$ cat src/rtl/serial_word_framer.sv
// Parallel-in, serial-out word framer: accepts a W-bit word on valid/ready and
// shifts it out LSB first with a frame-start strobe for the downstream complementer.
module serial_word_framer #(
   parameter int W   = 8,
   parameter int GAP = 0
) (
   input  logic         t_clk,
   input  logic         rn,
   input  logic [W-1:0] din,
   input  logic         din_valid,
   output logic         din_ready,
   output logic         sbit,
   output logic         sfirst,
   output logic         slast,
   output logic         sactive,
   output logic [7:0]   frame_cnt
);

   localparam int             IW       = (W > 1) ? $clog2(W) : 1;
   localparam logic [IW-1:0]  LAST_IDX = IW'(W - 1);
   localparam logic [3:0]     GAP_INIT = (GAP > 0) ? 4'(GAP - 1) : 4'd0;
   localparam bit             NO_GAP   = (GAP == 0);

   typedef enum logic [1:0] {
      IDLE,
      SHIFT,
      GAP_ST
   } state_t;

   state_t          state_reg, state_next;
   logic [W-1:0]    sreg_reg, sreg_next;
   logic [IW-1:0]   idx_reg, idx_next;
   logic [3:0]      gcnt_reg, gcnt_next;
   logic            sbit_reg, sfirst_reg, slast_reg, sactive_reg;
   logic [7:0]      frame_cnt_reg;
   logic            word_end;
   logic            xfer;

   assign word_end  = (state_reg == SHIFT) && (idx_reg == LAST_IDX);
   assign din_ready = rn && ((state_reg == IDLE) || (word_end && NO_GAP));
   assign xfer      = din_valid && din_ready;

   always_comb begin
      state_next = state_reg;
      sreg_next  = sreg_reg;
      idx_next   = idx_reg;
      gcnt_next  = gcnt_reg;
      case (state_reg)
         IDLE: begin
            if (xfer) begin
               sreg_next  = din;
               idx_next   = '0;
               state_next = SHIFT;
            end
         end
         SHIFT: begin
            sreg_next = sreg_reg >> 1;
            idx_next  = idx_reg + IW'(1);
            if (word_end) begin
               idx_next = '0;
               if (!NO_GAP) begin
                  gcnt_next  = GAP_INIT;
                  state_next = GAP_ST;
               end else if (xfer) begin
                  sreg_next  = din;
                  state_next = SHIFT;
               end else begin
                  state_next = IDLE;
               end
            end
         end
         GAP_ST: begin
            if (gcnt_reg == 4'd0) begin
               state_next = IDLE;
            end else begin
               gcnt_next = gcnt_reg - 4'd1;
            end
         end
         default: state_next = IDLE;
      endcase
   end

   // Serial outputs are registered from next-state values so they line up
   // with sreg/idx without any combinational path from din.
   always_ff @(posedge t_clk or negedge rn) begin
      if (!rn) begin
         state_reg     <= IDLE;
         sreg_reg      <= '0;
         idx_reg       <= '0;
         gcnt_reg      <= '0;
         sbit_reg      <= 1'b0;
         sfirst_reg    <= 1'b0;
         slast_reg     <= 1'b0;
         sactive_reg   <= 1'b0;
         frame_cnt_reg <= 8'd0;
      end else begin
         state_reg     <= state_next;
         sreg_reg      <= sreg_next;
         idx_reg       <= idx_next;
         gcnt_reg      <= gcnt_next;
         sbit_reg      <= (state_next == SHIFT) && sreg_next[0];
         sfirst_reg    <= (state_next == SHIFT) && (idx_next == '0);
         slast_reg     <= (state_next == SHIFT) && (idx_next == LAST_IDX);
         sactive_reg   <= (state_next == SHIFT);
         if (word_end) begin
            frame_cnt_reg <= frame_cnt_reg + 8'd1;
         end
      end
   end

   assign sbit      = sbit_reg;
   assign sfirst    = sfirst_reg;
   assign slast     = slast_reg;
   assign sactive   = sactive_reg;
   assign frame_cnt = frame_cnt_reg;

endmodule

$ cat config.mk
export PLATFORM = ihp-sg13g2
export DESIGN_NAME = serial_word_framer
export DESIGN_NICKNAME = d
export VERILOG_FILES = /design/src/rtl/serial_word_framer.sv
export SDC_FILE = /design/constraint.sdc
export NUM_CORES = 1
export LEC_CHECK = 0
export ABC_AREA = 1
export ABC_CLOCK_PERIOD_IN_PS = 2200
export BUFFER_PORTS_ARGS = -buffer_cell sg13g2_buf_4
export CAP_MARGIN = 20
export CORE_UTILIZATION = 40
export CTS_BUF_LIST = sg13g2_buf_2 sg13g2_buf_4 sg13g2_buf_8
export DETAILED_ROUTE_END_ITERATION = 6
export PLACE_DENSITY = 0.71
export SYNTH_ARGS = -nofsm -noshare
export SYNTH_HDL_FRONTEND = slang
export SYNTH_SLANG_ARGS = --single-unit
export TNS_END_PERCENT = 1
$ cat constraint.sdc
create_clock -name t_clk -period 2.2 [get_ports t_clk]
set_clock_uncertainty 0.05 [all_clocks]
set_input_delay 0.33 -clock t_clk [delete_from_list [all_inputs] [get_ports t_clk]]
set_output_delay 0.33 -clock t_clk [all_outputs]
set_load 0.03 [all_outputs]
==> impl_metrics.ini, run 1 <==
[run_status]
outcome = finished clean

[setup_path]
startpoint_type = flop
path_delay_family = simple AND/OR/NAND/NOR gates
cp.required_ns = 2.22
startpoint = sactive
critPathKind = reg -> reg
r2r_end = sreg_reg[6]
slowest_delay_ns = 0.23
cp_max_fo = 8
rr_startpoint = sactive
crit_chain = inv_4 > nor2_2 > nand2_2 > nand2_1 > nand3_1 > inv_2 > nor2_2 > buf_1 > a21oi_1 > a22oi_1
crit_arrival_ns = 1.41
crit_end = sreg_reg[6]
r2r_slack_ns = 0.81
cp_num_cells = 10
cp_num_buf_inv = 3
reg2regPathDepth = 10
cp-end-kind = flop
cp_slowest_cell = dfrbpq_1
cp_common_cell = nor2_2

[floorplanning]
die_area_mm2 = 0.0121
rows = 19
die_x_um = 110
io-pin-count = 24
core_mm2 = 0.00534
nWellTaps = 0
die_height_um = 110
start_util = 0.420

[synthesis]
synthDistinctLibCells = 24
yosys.area_share.simple = 0.248
ys_top_cells_by_area = dfrbpq_1 (61%), nand2_1 (10%), inv_1 (3.9%)
synth.most_common_cell = nand2_1
synth_comb_area_leader = simple AND/OR/NAND/NOR gates
yosysWarnings = 1
synthMuxAreaShare = 0
yosysTopAreaCell = dfrbpq_1
synth-xor-area-share = 0.0453
postSynthCellCount = 130
synth_common_cells = nand2_1 (31), dfrbpq_1 (28), inv_1 (16), nand3_1 (8), o21ai_1 (6)
yosysSeqAreaShare = 0.611
synth_nets = 141
ys.flop_type = dfrbpq_1
synth-compound-area-share = 0.0453
synth_seq_cells = 28
synth_top_area_share = 0.611
synth_area_per_cell_um2 = 17.3
syn-cell-area_mm2 = 0.00224

[placed_design]
port-buffer-count = 23
dpl.hpwl_um = 2670
placedCellCount = 157
globalplace.congestion = 0.476

[timing]
fin_crit_sh = 0.633
tightest_slew_ns = 0.224
drv_fanout = 0
hold_viol_final = 0
rsz0062_at_grt = false
setup_viol = 0
final_max_slew_viol_count = 0
post-route-min-period_ns = 1.39
max_freq_mhz = 718
tns_ns = 0
slew_headroom = 0.911

[detailed_routing]
drt_wl_total_um = 3350
drc_errors = 0
drtAntennaViolNets = 0
wl_per_cell_um = 20.7
wl_metal4_um = 44
wl_metal2_um = 1850
metal3RoutedLength_um = 1460
vias_per_cell = 5.37
drt_iter0_drc = 32
via_count = 870
drt_pass1_iterations = 3

[layout]
n_antenna_cell = 0
drive_above_1_share = 0.222
stdcell_count = 162
syn2layout_area_growth_pct = 19.4
nets = 175

[power_and_ir_drop]
peakVddDrop_uv = 4180
p_leak_nw = 180
powerDensity_mw_per_mm2 = 570
total_power_mw = 1.53

[global_routing]
grt_pass1_wl_um = 5600
antenna_found_initial = 0
grt.total_usage = 0.0433
grt_pass1_vias = 962
grt.overflow.total = 0
grt_max_degree = 9

[clocking]
clk_pin_slew_ns = 0.05
cts_buffers = 5
cts_sinks = 28
hold_buffers = 0
cts_buffer_depth = 2
cts_resized = 0
root_buffer = buf_4
cts_setup_buffers = 0
worstSkewPairLatency_ns = 0.19
cts_tree = built
cts_htree_levels = 2

[min_path]
holdPathStages = 2
hp-class = reg -> reg

[job]
maxCapViolCount = 0
## how the worst min path moves through the flow
stage	to	slack, ns	startpoint
after global placement	gcnt_reg[2]	0.23	gcnt_reg[2]
after floorplan	gcnt_reg[0]	0.21	gcnt_reg[0]
after detailed placement	slast	0.23	idx_reg[1]
after CTS	sreg_reg[7]	0.25	din[7]
after global routing	sreg_reg[7]	0.25	din[7]
final	slast	0.24	idx_reg[1]
## tightest hold or removal path, delay by kind of cell (launching register included)
family	cells	cell delay [ns]
DFF	1	0.19
and+or+nand+nor	1	0.04
buffers and inverters	1	0.03
## layer usage
metal / up-vias / share of wire / global-route usage
Metal5: - / 0 / 0
Metal4: 0 / 0.013 / 0
Metal3: 4 / 0.43 / 0.0651
Metal2: 361 / 0.55 / 0.115
Metal1: 505 / - / -
## power by group
part | internal [mW] | switching [mW]
sequential | 0.894 | 0.0638
combinational | 0.175 | 0.214
clock | 0.0840 | 0.0977
## per-stage QoR
stage	worst slack [ns]	hold slack [ns]	cell area (um2)	util
finish	0.806	0.242	2680	0.502
detailed placement	0.796	0.234	2610	0.488
global placement	0.887	0.231	2610	0.488
global route	0.633	0.248	2680	0.502
floorplan	0.920	0.214	2240	-
CTS	0.777	0.246	2680	0.502
## cells by family (layout without fill, tap and decap cells)
logic type / Yosys count / in the layout
xor+xnor: 7 / 7
compound gates: 11 / 11
flops: 28 / 28
simple gates: 65 / 65
buf+inv: 19 / 51
## layout make-up
cell class,count,area [um2]
sequential,28,1370
inverter,18,105
clock buffer,5,72.6
multi-input combinational,83,760
timing repair buffer,28,370
fill,311,2660
## layout by cell type (no fill, tap or decap), drive strengths merged
cell	instances
o21ai	6
nor3	4
and2	2
nor2	6
a21oi	4
nand2	32
buf	33
nand3b	1
nand2b	2
nand3	8
nor2b	6
xnor2	4
dfrbpq	28
xor2	3
nor4	1
inv	18
nand4	3
a22oi	1
No activity file was read; power rests on OpenSTA's default activity.
==> run 2: changes to the inputs <==
--- a/config.mk
+++ b/config.mk
@@ -6,7 +6,7 @@
 export NUM_CORES = 1
 export LEC_CHECK = 0
 export ABC_AREA = 1
-export ABC_CLOCK_PERIOD_IN_PS = 2200
+export ABC_CLOCK_PERIOD_IN_PS = 1300
 export BUFFER_PORTS_ARGS = -buffer_cell sg13g2_buf_4
 export CAP_MARGIN = 20
 export CORE_UTILIZATION = 40
==> constraint.sdc (replaced) <==
create_clock -name t_clk -period 1.3 [get_ports t_clk]
set_clock_uncertainty 0.05 [all_clocks]
set_input_delay 0.195 -clock t_clk [delete_from_list [all_inputs] [get_ports t_clk]]
set_output_delay 0.195 -clock t_clk [all_outputs]
set_load 0.03 [all_outputs]
==> run 2 against run 1 <==
  * Power is 74% higher
  * Non-clock buffer count grew 10
  * Register-to-register slack lost 0.69 ns
  * Worst setup slack lost 0.69 ns
  * Combinational power up 86%
  * Die area stayed put
  * Wire length up 5.6%
  * Worst hold slack worse by 0.11 ns
  * Sequential share of layout area down 1.5 points
  * Cell count up 6.2%
  * Critical path type unchanged
  * Largest power group unchanged
  * Design area rose by 3.2%
==> impl_metrics.ini, run 2 (same netlist as run 1, synthesis figures left out) <==
[layout]
syn2layout_area_growth_pct = 23.3
drive_above_1_share = 0.238
final_common_cell = nand2_1
n_antenna_cell = 0
multi_input_area_um2 = 771
design_area_mm2 = 0.00277
seq_area_mm2 = 0.00138
finish.utilization = 0.518
nets = 185
final_cell_mix = nand2_1 (29), buf_4 (28), dfrbpq_1 (26), inv_1 (16), buf_1 (15)
nFillCells = 326
stdcell_count = 172

[detailed_routing]
drtAntennaViolNets = 0
metal3RoutedLength_um = 1550
drt_iter0_drc = 42
wl_metal4_um = 78
via_count = 961
drt_wl_total_um = 3540
vias_per_cell = 5.59
wl_metal2_um = 1910
drc_errors = 0
wl_per_cell_um = 20.6
drt_pass1_iterations = 4

[timing]
max_freq_mhz = 842
fin_crit_sh = 0.913
hold_viol_final = 0
tightest_slew_ns = 0.217
post-route-min-period_ns = 1.19
setup_viol = 0
drv_fanout = 0
rsz0062_at_grt = false
final_max_slew_viol_count = 0
slew_headroom = 0.913

[global_routing]
grt_pass1_vias = 985
grt.overflow.total = 0
grt_pass1_wl_um = 5830
grt.total_usage = 0.0435
grt_max_degree = 9
antenna_found_initial = 0

[setup_path]
reg2regPathDepth = 9
cp_max_fo = 4
cp-end-kind = flop
crit_end = frame_cnt[7]
cp.required_ns = 1.33
critPathKind = reg -> reg
cp_common_cell = nand2_1
path_delay_family = simple AND/OR/NAND/NOR gates
r2r_slack_ns = 0.11
rr_startpoint = idx_reg[0]
r2r_end = frame_cnt[7]
startpoint_type = flop
crit_chain = nand2_2 > nor2b_2 > nand2_2 > nor2b_2 > nand4_1 > nor3_2 > nand2_1 > nand2_1 > nand2_1
cp_slowest_cell = dfrbpq_2
crit_arrival_ns = 1.22
startpoint = idx_reg[0]
cp_num_buf_inv = 0
cp_num_cells = 9
slowest_delay_ns = 0.20

[placed_design]
port-buffer-count = 23
dpl.hpwl_um = 2720
placed_cell_area_mm2 = 0.00263
globalplace.congestion = 0.474
placedCellCount = 160

[clocking]
cts_buffers = 5
cts_sinks = 28
cts_tree = built
root_buffer = buf_4
hold_buffers = 0
cts_htree_levels = 2
worstSkewPairLatency_ns = 0.19
clk_pin_slew_ns = 0.05
cts_buffer_depth = 2

[power_and_ir_drop]
switching_share = 0.253
powerDensity_mw_per_mm2 = 963
seq_power_share = 0.610
p_leak_nw = 172
peakVddDrop_uv = 8400
p_sw_uw = 673
p_int_mw = 1.99
power_frac_clock = 0.118
power_frac_comb = 0.272
total_power_mw = 2.66

[floorplanning]
die_x_um = 110
core_mm2 = 0.00534
io-pin-count = 24
die_height_um = 110
nWellTaps = 0
die_area_mm2 = 0.0121
rows = 19
start_util = 0.420

[min_path]
worstHoldStart = din[6]
hp-class = in -> reg

[job]
maxCapViolCount = 0

[run_status]
outcome = finished clean
-- run 2: cell count changes in the layout (fill, tap and decap cells not counted), sizes merged --
cell / before / now
buf: 33 / 43
-- run 2: power groups by stage --
stage / combinational (mW) / clock [mW] / sequential, mW
finish: 0.724 / 0.314 / 1.63
global route: 0.802 / 0.350 / 1.65
CTS: 0.689 / 0.324 / 1.63
detailed placement: 0.682 / 0 / 1.64
global placement: 0.667 / 0 / 1.63
floorplan: 0.350 / 0 / 1.70
-- run 2: worst min path at each step --
stage	end	depth (start not counted)	slack [ns]
6_report	sreg_reg[6]	3	0.13
5_1_grt	sreg_reg[7]	3	0.12
4_1_cts	sreg_reg[6]	3	0.12
3_5_place_dp	gcnt_reg[0]	1	0.23
3_3_place_gp	gcnt_reg[0]	1	0.23
2_1_floorplan	gcnt_reg[0]	1	0.21
-- run 2: area by class of cell --
cell class / count / share of cell area
Clock buffer: 5 / 0.0262
Inverter: 18 / 0.0380
Multi-Input combinational cell: 83 / 0.279
Sequential cell: 28 / 0.497
Timing Repair Buffer: 38 / 0.160
-- run 2: repair_timing --
item / CTS / global route
gates resized for setup: 0 / 5
setup endpoints to repair: 1 / 13
pin swaps: 0 / 4
setup buffers: 1 / 6
-- run 2: tightest hold or removal path, delay by kind of cell --
family	cells	cell delay [ns]
and+or+nand+nor	1	0.03
buffers and inverters	1	0.06
AOI/OAI and AO/OA	1	0.05
-- run 2: metrics by stage --
step / hold slack, ns / setup TNS, ns / worst slack, ns
final: 0.128 / 0 / 0.113
after global routing: 0.124 / 0 / 0.00206
after CTS: 0.120 / 0 / 0.00742
after detailed placement: 0.234 / -0.00313 / -0.00313
after global placement: 0.229 / 0 / 0.0624
after floorplan: 0.214 / 0 / 0.0199
-- run 2: metal layers --
layer / vias up / global-route usage / part of all wire
Metal3: 17 / 0.0663 / 0.44
Metal4: 0 / 0 / 0.022
Metal2: 422 / 0.114 / 0.54
Metal5: - / 0 / 0
Metal1: 522 / - / -
